**src/rtl/spi_slave.sv**
```systemverilog
// rtl/spi_slave.sv - mode-0 MSB-first SPI slave with rx/tx valid/ready handshakes
// Optional feature: SPI_SLAVE_OVERRUN_DETECT_EN (drop words and flag overrun when rx is not drained)
module spi_slave #(
    parameter int                    DATA_WIDTH = 8,
    parameter logic [DATA_WIDTH-1:0] TX_IDLE    = '0
) (
    input  logic                  clk,
    input  logic                  rst_n,
    input  logic                  sclk,
    input  logic                  ss_n,
    input  logic                  mosi,
    output logic                  miso,
    output logic                  miso_oe,
    input  logic [DATA_WIDTH-1:0] tx_data,
    input  logic                  tx_valid,
    output logic                  tx_ready,
    output logic [DATA_WIDTH-1:0] rx_data,
    output logic                  rx_valid,
    input  logic                  rx_ready,
    output logic                  rx_overrun
);

    localparam int CW = $clog2(DATA_WIDTH);
    localparam logic [CW-1:0] LAST_BIT = CW'(DATA_WIDTH - 1);

    typedef enum logic {
        ST_IDLE,
        ST_SHIFT
    } state_t;

    state_t                state;
    logic [2:0]            sclk_q;
    logic [2:0]            ss_q;
    logic [1:0]            mosi_q;
    logic [CW-1:0]         bit_cnt;
    logic [DATA_WIDTH-1:0] tx_shift;
    logic [DATA_WIDTH-1:0] rx_shift;
    logic [DATA_WIDTH-1:0] tx_buf;
    logic                  rx_done;

    logic sclk_rise;
    logic sclk_fall;
    logic ss_fall;
    logic ss_rise;
    logic tx_take;
    logic [DATA_WIDTH-1:0] tx_next;

    assign sclk_rise = sclk_q[1] & ~sclk_q[2];
    assign sclk_fall = ~sclk_q[1] & sclk_q[2];
    assign ss_fall   = ~ss_q[1] & ss_q[2];
    assign ss_rise   = ss_q[1] & ~ss_q[2];

    // The holding buffer is empty exactly when tx_ready is high.
    assign tx_next = tx_ready ? TX_IDLE : tx_buf;
    assign miso    = miso_oe & tx_shift[DATA_WIDTH-1];

    always_comb begin
        tx_take = 1'b0;
        if (state == ST_IDLE)
            tx_take = ss_fall;
        else
            tx_take = !ss_rise && sclk_fall && (bit_cnt == '0);
    end

`ifndef SPI_SLAVE_OVERRUN_DETECT_EN
    assign rx_overrun = 1'b0;
`endif

    always_ff @(posedge clk or negedge rst_n) begin
        if (!rst_n) begin
            state    <= ST_IDLE;
            sclk_q   <= '0;
            ss_q     <= '0;
            mosi_q   <= '0;
            bit_cnt  <= '0;
            tx_shift <= '0;
            rx_shift <= '0;
            tx_buf   <= '0;
            tx_ready <= 1'b1;
            rx_data  <= '0;
            rx_valid <= 1'b0;
            rx_done  <= 1'b0;
            miso_oe  <= 1'b0;
`ifdef SPI_SLAVE_OVERRUN_DETECT_EN
            rx_overrun <= 1'b0;
`endif
        end else begin
            // Synchronizer history starts low so a frame already in progress at reset is ignored.
            sclk_q  <= {sclk_q[1:0], sclk};
            ss_q    <= {ss_q[1:0], ss_n};
            mosi_q  <= {mosi_q[0], mosi};
            rx_done <= 1'b0;

            case (state)
                ST_IDLE: begin
                    bit_cnt <= '0;
                    miso_oe <= 1'b0;
                    if (ss_fall) begin
                        state    <= ST_SHIFT;
                        miso_oe  <= 1'b1;
                        tx_shift <= tx_next;
                    end
                end
                ST_SHIFT: begin
                    if (ss_rise) begin
                        state    <= ST_IDLE;
                        miso_oe  <= 1'b0;
                        rx_shift <= '0;
                        bit_cnt  <= '0;
                    end else begin
                        if (sclk_rise) begin
                            rx_shift <= {rx_shift[DATA_WIDTH-2:0], mosi_q[1]};
                            if (bit_cnt == LAST_BIT) begin
                                bit_cnt <= '0;
                                rx_done <= 1'b1;
                            end else begin
                                bit_cnt <= bit_cnt + 1'b1;
                            end
                        end
                        if (sclk_fall) begin
                            if (bit_cnt == '0)
                                tx_shift <= tx_next;
                            else
                                tx_shift <= {tx_shift[DATA_WIDTH-2:0], 1'b0};
                        end
                    end
                end
                default: state <= ST_IDLE;
            endcase

            // A load in the same cycle as a take from an empty buffer lands after TX_IDLE was used.
            if (tx_take && !tx_ready)
                tx_ready <= 1'b1;
            if (tx_valid && tx_ready) begin
                tx_buf   <= tx_data;
                tx_ready <= 1'b0;
            end

            if (rx_done) begin
`ifdef SPI_SLAVE_OVERRUN_DETECT_EN
                if (rx_valid && !rx_ready) begin
                    rx_overrun <= 1'b1;
                end else begin
                    rx_data  <= rx_shift;
                    rx_valid <= 1'b1;
                end
`else
                rx_data  <= rx_shift;
                rx_valid <= 1'b1;
`endif
            end else if (rx_valid && rx_ready) begin
                rx_valid <= 1'b0;
            end
        end
    end

endmodule

```
**config.mk**
```make
export PLATFORM = ihp-sg13g2
export DESIGN_NAME = spi_slave
export DESIGN_NICKNAME = d
export VERILOG_FILES = /design/src/rtl/spi_slave.sv
export SDC_FILE = /design/constraint.sdc
export NUM_CORES = 1
export LEC_CHECK = 0
export BUFFER_PORTS_ARGS = -buffer_cell sg13g2_buf_2
export CORE_MARGIN = 25
export CORE_UTILIZATION = 55
export DETAILED_ROUTE_END_ITERATION = 8
export PLACE_DENSITY = 0.8
export SLEW_MARGIN = 40
export SYNTH_ARGS = -nofsm -noshare
export SYNTH_HDL_FRONTEND = slang
export SYNTH_SLANG_ARGS = --single-unit
```
**constraint.sdc**
```tcl
create_clock -name clk -period 2.9 [get_ports clk]
set_clock_uncertainty 0.1 [all_clocks]
set_input_delay 0.145 -clock clk [delete_from_list [all_inputs] [get_ports clk]]
set_output_delay 0.145 -clock clk [all_outputs]
set_load 0.02 [all_outputs]
```
# == Word level (Yosys, flattened, before mapping) ==
# Cells that the tools add are included.
# word_totals
word_cells,69
latch_bits,0
ff_bits,48
romBits,0
mem_bits_rw,0
in_bits,15
out_inout_bits,13
memories,0
# classes
n_reduce_logical,13
shift,0
bitwise_logic,10
eq_ne,6
muxes,26
n_mul,0
order_cmp,0
div,0
addsub,1
# op_table
op,n
8-bit two-way mux,7
8-bit one-hot mux with 2 select lines,1
1-bit two-way mux,12
3-bit two-way mux,3
3-bit one-hot mux with 2 select lines,1
2-bit nonzero test,3
1-bit AND,5
1-bit logical AND,5
1-bit inverter,5
2-bit by 1-bit != test with 1-bit output (second input constant),2
2-bit != test (second input constant),2
1-bit one-hot mux with 2 select lines,2
3-bit by 1-bit adder with 3-bit output (second input constant),1
3-bit equality test (second input constant),1
3-bit zero test,1
3-bit by 1-bit != test with 1-bit output (second input constant),1
3-bit AND reduction,1
1-bit zero test,2
2-bit AND reduction,1

# == Logic depth before layout (Yosys ltp) ==
# Gate-level depths: netlist of run 1.
# depth
word_depth,9
depth_mapped,6
mapped_depth_nobuf,4

# == Least setup slack after synthesis of run 1 ==
# OpenSTA, ideal clock, no wires.
# synth_path
kind,register to register
startpoint,register bit_cnt[0]
endpoint,register tx_shift[1]
path_slack_ps,1914
setup_ps,122
n_path_buf,1
t_arrival_ps,764
period_less_slack_ps,986
required_ps,2678
stages_incl_launch_ff,6
cell_sequence,dfrbpq_1 -> nor3_2 -> nand2b_1 -> buf_2 -> mux2_1 -> mux2_1
# synth_between
elab_chain_cells,5
# synth_lines
element,line,rtl
from (decl),35,logic [CW-1:0] bit_cnt;
from (signal assigned),117,bit_cnt <= bit_cnt + 1'b1;
3-bit zero test,121,if (bit_cnt == '0)
8-bit two-way mux,121,
8-bit two-way mux,120,if (sclk_fall) begin
8-bit two-way mux,105,if (ss_rise) begin
8-bit one-hot mux with 2 select lines,94,case (state)
to (signal assigned),101,tx_shift <= tx_next;
to (signal assigned),122,tx_shift <= tx_next;
to (signal assigned),124,"tx_shift <= {tx_shift[DATA_WIDTH-2:0], 1'b0};"
to (decl),36,logic [DATA_WIDTH-1:0] tx_shift;
# Every way passes these cells. The select of a mux whose other input is x is not followed.
# A chain may end at the register's enable or synchronous reset.

# == Worst setup path in the final report of run 1 ==
# layout_path
startpoint,register state
endpoint,register tx_shift[3]
# layout_between
elab_chain_cells,3
word_cells_on_any_way,6
cone_classes,eq/ne (3); mux (1); bitwise (1); reduce/logical (1)
# layout_lines
element,line,rtl
from (decl),31,state_t state;
from (signal assigned),71,state <= ST_IDLE;
from (signal assigned),99,state <= ST_SHIFT;
from (signal assigned),106,state <= ST_IDLE;
1-bit inverter,--,
2-bit != test (no line),--,
3-bit AND reduction (no line),--,
# Parallel ways exist; a longest one is shown, timed or not.

==> results of run 1 <==
-- synth_stat cells, drive strengths merged --
| cell type | instances |
|---|---|
| a21o | 5 |
| a21oi | 1 |
| a22oi | 2 |
| and2 | 8 |
| and3 | 1 |
| buf | 9 |
| dfrbpq | 48 |
| inv | 12 |
| mux2 | 31 |
| nand2 | 10 |
| nand2b | 3 |
| nand3 | 2 |
| nand4 | 1 |
| nor2 | 4 |
| nor2b | 5 |
| nor3 | 2 |
| o21ai | 9 |
| tielo | 1 |
| xnor2 | 2 |
| xor2 | 1 |
-- stage by stage --
stage | util, % | total power, W | setup slack (ns) | std cells | area, µm²
after floorplan | - | 0.00129 | 1.91 | 157 | 3640
after global placement | 60.0 | 0.00134 | 1.60 | 184 | 3840
after detailed placement | 60.0 | 0.00135 | 1.52 | 184 | 3840
after CTS | 63.9 | 0.00159 | 1.51 | 200 | 4090
after global routing | 64.6 | 0.00165 | 1.43 | 203 | 4140
final | 64.6 | 0.00159 | 1.49 | 203 | 4140
-- cells by family (layout without fill, tap and decap cells) --
logic type,count (synthesis),after routing,share of synthesized area (%)
DFF,48,48,64.7
and+or+nand+nor,36,36,9.03
muxes,31,31,15.5
buffers and inverters,21,67,4.59
AOI/OAI and AO/OA,17,17,4.84
xor gates and xnor gates,3,3,1.20
other,1,1,0.200
-- layer usage --
metal	part of all wire (%)	global-route usage [%]	vias up
Metal5	0	0	-
Metal4	0.23	0	0
Metal3	43	6.75	8
Metal2	57	11.4	518
Metal1	-	-	650
-- worst register-to-register path, stage by stage (launching register included) --
cell and delay [ns]:
dfrbpq_1 0.20, buf_1 0.16, nor2_2 0.08, a21o_1 0.11
a22oi_1 0.39, mux2_1 0.26
-- registers in the layout, indices dropped and copies added (netlist names) --
name      flops
rx_data       8
rx_shift      8
tx_buf        8
tx_shift      8
bit_cnt       3
sclk_q        3
ss_q          3
mosi_q        2
miso_oe       1
rx_done       1
rx_valid      1
state         1
tx_ready      1
-- power by group --
part	internal, W	switching, W
Sequential	0.00106	0.0000435
Clock	0.000114	0.000130
Combinational	0.000145	0.0000881
Total	0.00132	0.000262
-- how the worst max path moves through the flow --
stage	start	endpoint	slack, ns	cells past startpoint
2_1_floorplan	bit_cnt[0]	tx_shift[1]	1.91	5
3_3_place_gp	state	tx_shift[4]	1.60	5
3_5_place_dp	state	tx_shift[3]	1.52	5
4_1_cts	state	tx_shift[3]	1.51	5
5_1_grt	state	tx_shift[7]	1.43	5
6_report	state	tx_shift[3]	1.49	5
-- area by class of cell --
type,count,area (µm²),share of cell area (%)
repair buffers,46,472,11.4
clock buffers,9,131,3.16
inverters,12,65.3,1.58
multi-input cells,87,1110,26.8
tie cells,1,7.26,0.175
flip-flops and latches,48,2350,56.8
==> impl_metrics.env, run 1 <==
export IMPL_critPathMaxStageDelay_ns=0.39
export IMPL_wl_metal2_um=2980
export IMPL_critPathRequiredTime_ns=2.91
export IMPL_insertion_delay_ns=0.23
export IMPL_grt_setup_unrepaired="false"
export IMPL_place_hpwl_um=4030
export IMPL_max_slew_worst_pin_slew_ns=0.492
export IMPL_cts_resized=0
export IMPL_design_die_area_um2=17200
export IMPL_whs_ns=0.0187
export IMPL_hold_path_class="in2reg"
export IMPL_ant_nets=0
export IMPL_drc_errors=0
export IMPL_overflow=0
export IMPL_wl_metal4_um=12
export IMPL_layout_commonest_cell="dfrbpq_1"
export IMPL_grt_pass1_vias=1289
export IMPL_crit_slowest_cell="a22oi_1"
export IMPL_synth_area_leaders="dfrbpq_1, mux2_1, o21ai_1"
export IMPL_io_buffers=26
export IMPL_cts_max_path_buffers=2
export IMPL_r2r_cells=5
export IMPL_fin_nets=220
export IMPL_finalSetupViolCount=0
export IMPL_fmax_ghz=0.707
export IMPL_grt_max_degree=9
export IMPL_hp_start="tx_data[7]"
export IMPL_grt_pass1_wl_um=8350
export IMPL_clockRootBuffer="buf_4"
export IMPL_vias=1176
export IMPL_synth_net_count=172
export IMPL_vias_per_cell=5.79
export IMPL_synth_cell_types=25
export IMPL_yosysWarnings=1
export IMPL_path_class="reg2reg"
export IMPL_final_period_utilization_pct=48.7
export IMPL_ff2ff_setup_slack_ns=1.49
export IMPL_drv_slew=0
export IMPL_wl_per_cell_um=26.0
export IMPL_io_pins=28
export IMPL_fp_dieW_um=131
export IMPL_hold_viol_final=0
export IMPL_path_buf_inv=1
export IMPL_drv_fanout=0
export IMPL_whs_path_depth=2
export IMPL_numCtsBuffers=9
export IMPL_clk_transition_reported_paths_ns=0.05
export IMPL_cts_setup_buffers=0
export IMPL_grt_antenna_before_repair=0
export IMPL_tap_cells=0
export IMPL_area_growth_pct=13.8
export IMPL_cts_tree="built"
export IMPL_path_cells="buf_1 -> nor2_2 -> a21o_1 -> a22oi_1 -> mux2_1"
export IMPL_yosys_area_top_type="dfrbpq_1"
export IMPL_worstHoldEndpoint="tx_buf[7]"
export IMPL_cp_end_kind="flip-flop"
export IMPL_drive_above_1_share_pct=19.7
export IMPL_cts_htree_levels=3
export IMPL_power_density_nw_per_um2=383
export IMPL_final_setup_tns_ns=0
export IMPL_grt_usage_pct=4.41
export IMPL_fillers=299
export IMPL_p_leak_nw=170
export IMPL_ir_drop_v=0.00307
export IMPL_start_util_pct=56.8
export IMPL_ys_ff_latch=48
export IMPL_rows=21
export IMPL_syn_avg_cell_area_um2=23.2
export IMPL_drtIter0Drc=34
export IMPL_die_h_um=131
export IMPL_maxCapViolCount=0
export IMPL_worstReg2RegStart="state"
export IMPL_yosys_area_top_type_share_pct=64.7
export IMPL_core_area_um2=6400
export IMPL_wl_um=5270
export IMPL_slew_headroom_pct=80.4
export IMPL_outcome="completed"
export IMPL_syn_inst=157
export IMPL_tritoncts_num_sinks=48
export IMPL_crit_fanout=8
export IMPL_finalCriticalPeriod_ns=1.41
export IMPL_ctsHoldBuffers=7
export IMPL_final_cell_mix="dfrbpq_1, mux2_1, buf_2"
export IMPL_cp_arrival_ns=1.42
export IMPL_cp_top_family="compound AO/OA/AOI/OAI gates"
export IMPL_gp_congestion=0.495
export IMPL_worstSetupStartpointType="flip-flop"
export IMPL_diodes=0
export IMPL_wl_metal3_um=2280
export IMPL_drt_pass1_iter_count=4
export IMPL_syn_area_um2=3640
export IMPL_rr_endpoint="tx_shift[3]"
export IMPL_ys_seq_area_share_pct=64.7
Note: power is estimated with default switching activity, not from simulation.
==> run 2, diff against run 1 <==
==> constraint.sdc (replaced) <==
create_clock -name clk -period 1.42 [get_ports clk]
set_clock_uncertainty 0.1 [all_clocks]
set_input_delay 0.071 -clock clk [delete_from_list [all_inputs] [get_ports clk]]
set_output_delay 0.071 -clock clk [all_outputs]
set_load 0.02 [all_outputs]
==> run 2 against run 1 <==
Global-route usage is essentially flat. Critical path depth stayed put. Worst hold slack gained 0.0098 ns. Power is 100% higher. Setup slack got worse by 1.3 ns. Count of clock-buffer cells in the layout stayed put. Critical endpoint is now tx_shift[5].
==> impl_metrics.env, run 2 (synthesis results as in run 1) <==
export IMPL_grt_pass1_wl_um=8370
export IMPL_grt_usage_pct=4.44
export IMPL_ir_drop_v=0.00445
export IMPL_ant_nets=0
export IMPL_crit_fanout=8
export IMPL_p_leak_nw=166
export IMPL_clk_transition_reported_paths_ns=0.04
export IMPL_area_growth_pct=16.1
export IMPL_drv_fanout=0
export IMPL_vias=1197
export IMPL_layout_commonest_cell="dfrbpq_1"
export IMPL_wl_per_cell_um=24.8
export IMPL_overflow=0
export IMPL_core_area_um2=6400
export IMPL_hold_viol_final=0
export IMPL_fmax_ghz=0.835
export IMPL_grt_max_degree=9
export IMPL_final_setup_tns_ns=0
export IMPL_drive_above_1_share_pct=20.5
export IMPL_maxCapViolCount=0
export IMPL_path_cells="buf_1 -> nor2b_2 -> a22oi_1 -> buf_1 -> mux2_1"
export IMPL_hold_path_class="in2reg"
export IMPL_start_util_pct=56.8
export IMPL_die_h_um=131
export IMPL_fp_dieW_um=131
export IMPL_worstSetupStartpointType="flip-flop"
export IMPL_final_core_util_pct=65.9
export IMPL_cts_htree_levels=3
export IMPL_critPathMaxStageDelay_ns=0.23
export IMPL_grt_antenna_before_repair=0
export IMPL_critPathRequiredTime_ns=1.43
export IMPL_cp_end_kind="flip-flop"
export IMPL_numCtsBuffers=9
export IMPL_power_density_nw_per_um2=770
export IMPL_drt_pass1_iter_count=4
export IMPL_tritoncts_num_sinks=48
export IMPL_final_cell_mix="dfrbpq_1, mux2_1, buf_2"
export IMPL_io_buffers=26
export IMPL_crit_slowest_cell="dfrbpq_1"
export IMPL_outcome="completed"
export IMPL_finalCriticalPeriod_ns=1.20
export IMPL_rows=21
export IMPL_cp_arrival_ns=1.20
export IMPL_finalSetupViolCount=0
export IMPL_cts_setup_buffers=0
export IMPL_final_period_utilization_pct=84.3
export IMPL_place_hpwl_um=3960
export IMPL_fin_nets=227
export IMPL_drc_errors=0
export IMPL_tap_cells=0
export IMPL_wl_um=5210
export IMPL_insertion_delay_ns=0.22
export IMPL_slew_headroom_pct=85.2
export IMPL_cts_tree="built"
export IMPL_path_buf_inv=2
export IMPL_cp_top_family="buffers and inverters"
export IMPL_drtIter0Drc=72
export IMPL_grt_pass1_vias=1296
export IMPL_worst_path_most_repeated_cell="buf_1"
export IMPL_gp_congestion=0.503
export IMPL_path_class="reg2reg"
export IMPL_grt_setup_unrepaired="false"
export IMPL_drv_slew=0
export IMPL_max_slew_worst_pin_slew_ns=0.370
export IMPL_design_die_area_um2=17200
export IMPL_cts_max_path_buffers=2
export IMPL_diodes=0
export IMPL_io_pins=28
export IMPL_clockRootBuffer="buf_4"
export IMPL_vias_per_cell=5.70
## run 2: cell type report
cell class / instances / area (µm²)
Clock buffer: 9 / 131
Fill cell: 293 / 2180
Inverter: 12 / 65.3
Multi-Input combinational cell: 87 / 1110
Sequential cell: 48 / 2350
Tie cell: 1 / 7.26
Timing Repair Buffer: 53 / 555
## run 2: tightest hold or removal path, cell delays in order
cell and delay, ns:
buf_2 0.06, nor2b_1 0.10, a21o_1 0.09
## run 2: repair_timing
item	in CTS	in global routing
hold endpoints to repair	14	0
endpoints found under the setup margin	0	0
gates resized for setup	0	0
hold buffers	13	0
## run 2: path summary, 6_finish.rpt
kind / slack [ns] / to / from / cells after the start
max in group asynchronous: 0.48 / rx_data[1] / rst_n / 4
worst max register to register: 0.22 / tx_shift[5] / state / 5
worst min register to register: 0.10 / ss_q[1] / ss_q[0] / 0
worst max-delay path: 0.22 / tx_shift[5] / state / 5
min in group asynchronous: 0.31 / tx_shift[2] / rst_n / 2
worst min-delay path: 0.03 / tx_ready / tx_valid / 3
## run 2: stage by stage
stage                     instance area [µm²]  instances  power [W]  setup WS [ns]  hold slack (ns)
after floorplan                          3640        157    0.00263          0.434          0.00323
after CTS                                4220        210    0.00327          0.232           0.0268
final                                    4220        210    0.00325          0.223           0.0285
after detailed placement                 3880        188    0.00276          0.246           0.0634
after global routing                     4220        210    0.00339          0.137           0.0132
after global placement                   3880        188    0.00273          0.299           0.0622
## run 2: metal layers
metal   routed length, µm  GRT usage [%]  part of all wire, %
Metal2               2870           11.3                   55
Metal3               2290           6.96                   44
Metal4                 47              0                 0.90
Metal5                  0              0                    0
## run 2: where the power goes
group          switching, W  internal, W
combinational      0.000181     0.000304
sequential        0.0000958      0.00217
clock              0.000261     0.000233
total              0.000538      0.00271
==> run 3, diff against run 2 <==
--- a/config.mk
+++ b/config.mk
@@ -5,11 +5,12 @@
 export SDC_FILE = /design/constraint.sdc
 export NUM_CORES = 1
 export LEC_CHECK = 0
+export ABC_AREA = 1
 export BUFFER_PORTS_ARGS = -buffer_cell sg13g2_buf_2
 export CORE_MARGIN = 25
-export CORE_UTILIZATION = 55
+export CORE_UTILIZATION = 51
 export DETAILED_ROUTE_END_ITERATION = 8
-export PLACE_DENSITY = 0.8
+export PLACE_DENSITY = 0.77
 export SLEW_MARGIN = 40
 export SYNTH_ARGS = -nofsm -noshare
 export SYNTH_HDL_FRONTEND = slang
==> constraint.sdc (replaced) <==
create_clock -name clk -period 1.1 [get_ports clk]
set_clock_uncertainty 0.1 [all_clocks]
set_input_delay 0.055 -clock clk [delete_from_list [all_inputs] [get_ports clk]]
set_output_delay 0.055 -clock clk [all_outputs]
set_load 0.02 [all_outputs]
==> run 3 against run 2 <==
Sequential power grew 30%. Combinational power grew 24%. Worst hold slack gained 0.069 ns. Critical path type unchanged. Largest cell class unchanged. Largest power group unchanged.
==> impl_metrics.env, run 3 <==
export IMPL_outcome="completed"
export IMPL_crit_fanout=8
export IMPL_ys_seq_area_share_pct=63.3
export IMPL_wl_um=5000
export IMPL_final_cell_mix="nand2_1, dfrbpq_1, buf_2"
export IMPL_core_area_um2=7030
export IMPL_finalCriticalPeriod_ns=0.959
export IMPL_worst_path_most_repeated_cell="nor2_2"
export IMPL_r2r_cells=6
export IMPL_numCtsBuffers=9
export IMPL_grt_max_degree=9
export IMPL_final_period_utilization_pct=87.2
export IMPL_cts_setup_buffers=0
export IMPL_vias_per_cell=5.16
export IMPL_wl_per_cell_um=18.6
export IMPL_drtIter0Drc=66
export IMPL_cts_htree_levels=3
export IMPL_switching_power_w=0.000758
export IMPL_yosysWarnings=1
export IMPL_yosys_area_top_type_share_pct=63.3
export IMPL_drt_pass1_iter_count=4
export IMPL_rows=22
export IMPL_synth_net_count=224
export IMPL_hold_path_class="reg2reg"
export IMPL_drv_slew=0
export IMPL_diodes=0
export IMPL_ys_top_cells_by_count="nand2_1, dfrbpq_1, inv_1"
export IMPL_syn_avg_cell_area_um2=17.8
export IMPL_cts_tree="built"
export IMPL_synth_cell_types=22
export IMPL_p_leak_nw=196
export IMPL_die_h_um=135
export IMPL_synth_simple_area_share_pct=19.9
export IMPL_grt_usage_pct=4.18
export IMPL_io_buffers=26
export IMPL_seqPwrFrac_pct=70.3
export IMPL_ant_nets=0
export IMPL_synth_xor_xnor_area_share_pct=0
export IMPL_io_pins=28
export IMPL_insertion_delay_ns=0.23
export IMPL_syn_area_um2=3710
export IMPL_synth_comb_area_leader="simple AND/OR/NAND/NOR gates"
export IMPL_layout_commonest_cell="nand2_1"
export IMPL_synth_area_leaders="dfrbpq_1, nand2_1, mux2_1"
export IMPL_grt_setup_unrepaired="false"
export IMPL_synth_most_common_cell="nand2_1"
export IMPL_power_density_nw_per_um2=955
export IMPL_cp_arrival_ns=0.95
export IMPL_gp_congestion=0.491
export IMPL_clock_power_share_pct=15.3
export IMPL_fp_dieW_um=135
export IMPL_path_class="reg2reg"
export IMPL_fin_nets=285
export IMPL_fmax_ghz=1.04
export IMPL_area_growth_pct=18.1
export IMPL_start_util_pct=52.8
export IMPL_hold_viol_final=0
export IMPL_worstSetupStartpointType="flip-flop"
export IMPL_ir_drop_v=0.00638
export IMPL_fin_area_um2=4380
export IMPL_grt_pass1_vias=1415
export IMPL_tritoncts_num_sinks=48
export IMPL_cell_internal_pwr_w=0.00343
export IMPL_clk_transition_reported_paths_ns=0.04
export IMPL_design_die_area_um2=18300
export IMPL_crit_slowest_cell="dfrbpq_1"
export IMPL_cts_max_path_buffers=2
export IMPL_worst_slack_ns=0.141
export IMPL_final_core_util_pct=62.4
export IMPL_critPathRequiredTime_ns=1.09
export IMPL_slew_headroom_pct=91.3
export IMPL_whs_path_depth=0
export IMPL_drv_fanout=0
export IMPL_finalSetupViolCount=0
export IMPL_synth_compound_area_share_pct=6.11
export IMPL_yosys_area_top_type="dfrbpq_1"
export IMPL_tap_cells=0
export IMPL_drive_above_1_share_pct=19.4
export IMPL_dp_slack_ns=0.149
export IMPL_cp_end_kind="flip-flop"
export IMPL_drc_errors=0
export IMPL_maxCapViolCount=0
export IMPL_synth_flop_cell="dfrbpq_1"
export IMPL_overflow=0
export IMPL_swShare_pct=18.1
export IMPL_path_cells="inv_4 -> nor2_2 -> nor2_2 -> nand2_2 -> buf_1 -> o21ai_1"
export IMPL_critPathMaxStageDelay_ns=0.20
export IMPL_max_slew_worst_pin_slew_ns=0.217
export IMPL_final_setup_tns_ns=0
export IMPL_p_comb_share_pct=14.4
export IMPL_ys_ff_latch=48
export IMPL_synthMuxAreaShare_pct=4.40
export IMPL_vias=1383
export IMPL_syn_inst=209
export IMPL_grt_pass1_wl_um=8230
export IMPL_clockRootBuffer="buf_4"
export IMPL_postPlaceCellArea_um2=4020
export IMPL_grt_antenna_before_repair=0
export IMPL_place_hpwl_um=3760
run 3: cell count changes in the layout (fill, tap and decap cells not counted), sizes merged, moves of 4 or more:
| cell | before | now |
|---|---|---|
| nor2b | 5 | 0 |
| a21oi | 1 | 10 |
| nand3 | 2 | 8 |
| nand2 | 10 | 67 |
| and2 | 8 | 2 |
| nor2 | 4 | 13 |
| o21ai | 9 | 13 |
| inv | 12 | 26 |
| mux2 | 31 | 9 |
| a21o | 5 | 1 |
run 3: per-layer routing:
layer	GRT usage (%)	vias up	routed length, µm	share of wire (%)
Metal5	0	-	0	0
Metal2	10.1	571	2560	51
Metal1	-	806	-	-
Metal4	0	0	15	0.30
Metal3	6.95	6	2420	49
run 3: worst paths after layout:
| kind | startpoint | endpoint | slack, ns |
|---|---|---|---|
| max in group asynchronous | rst_n | rx_data[1] | 0.31 |
| min in group asynchronous | rst_n | rx_valid | 0.30 |
| max reg2reg | ss_q[1] | rx_shift[2] | 0.14 |
| min | ss_q[0] | ss_q[1] | 0.1 |
| max | ss_q[1] | rx_shift[2] | 0.14 |
| min reg2reg | ss_q[0] | ss_q[1] | 0.1 |
run 3: final cells by class:
class / count / area, µm²
inverter: 26 / 154
tie: 1 / 7.26
sequential: 48 / 2350
multi-input combinational: 127 / 1130
clock buffer: 9 / 131
fill: 335 / 2640
timing repair buffer: 57 / 611
run 3: kinds of logic (layout without fill, tap and decap cells):
| logic type | after synthesis | after routing |
|---|---|---|
| flops | 48 | 48 |
| buf+inv | 33 | 92 |
| compound gates | 24 | 24 |
| other cells | 1 | 1 |
| simple gates | 94 | 94 |
| mux | 9 | 9 |
run 3: power by group through the flow:
stage	combinational, W	clock (W)	sequential, W
after global routing	0.000682	0.000731	0.00297
after detailed placement	0.000569	0	0.00298
final	0.000602	0.000640	0.00294
after floorplan	0.000466	0	0.00293
after global placement	0.000569	0	0.00297
after CTS	0.000602	0.000670	0.00295
run 3: repair_timing:
| item | 4_1_cts | 5_1_grt |
|---|---|---|
| hold endpoints to repair | 15 | 0 |
| hold buffers | 14 | 0 |
| resized for setup | 0 | 0 |
run 3: worst max-delay path, delay by kind of cell (launching register included):
kind            cells  cell delay [ns]
simple gates        3             0.22
flops               1             0.20
buf+inv             2             0.18
compound gates      1             0.11
run 3: through the flow:
step	power (W)	std cells	hold slack, ns
2_1_floorplan	0.00339	209	-0.0128
3_3_place_gp	0.00354	245	0.0465
3_5_place_dp	0.00355	245	0.0461
4_1_cts	0.00422	268	0.0996
5_1_grt	0.00438	268	0.104
6_report	0.00419	268	0.0972
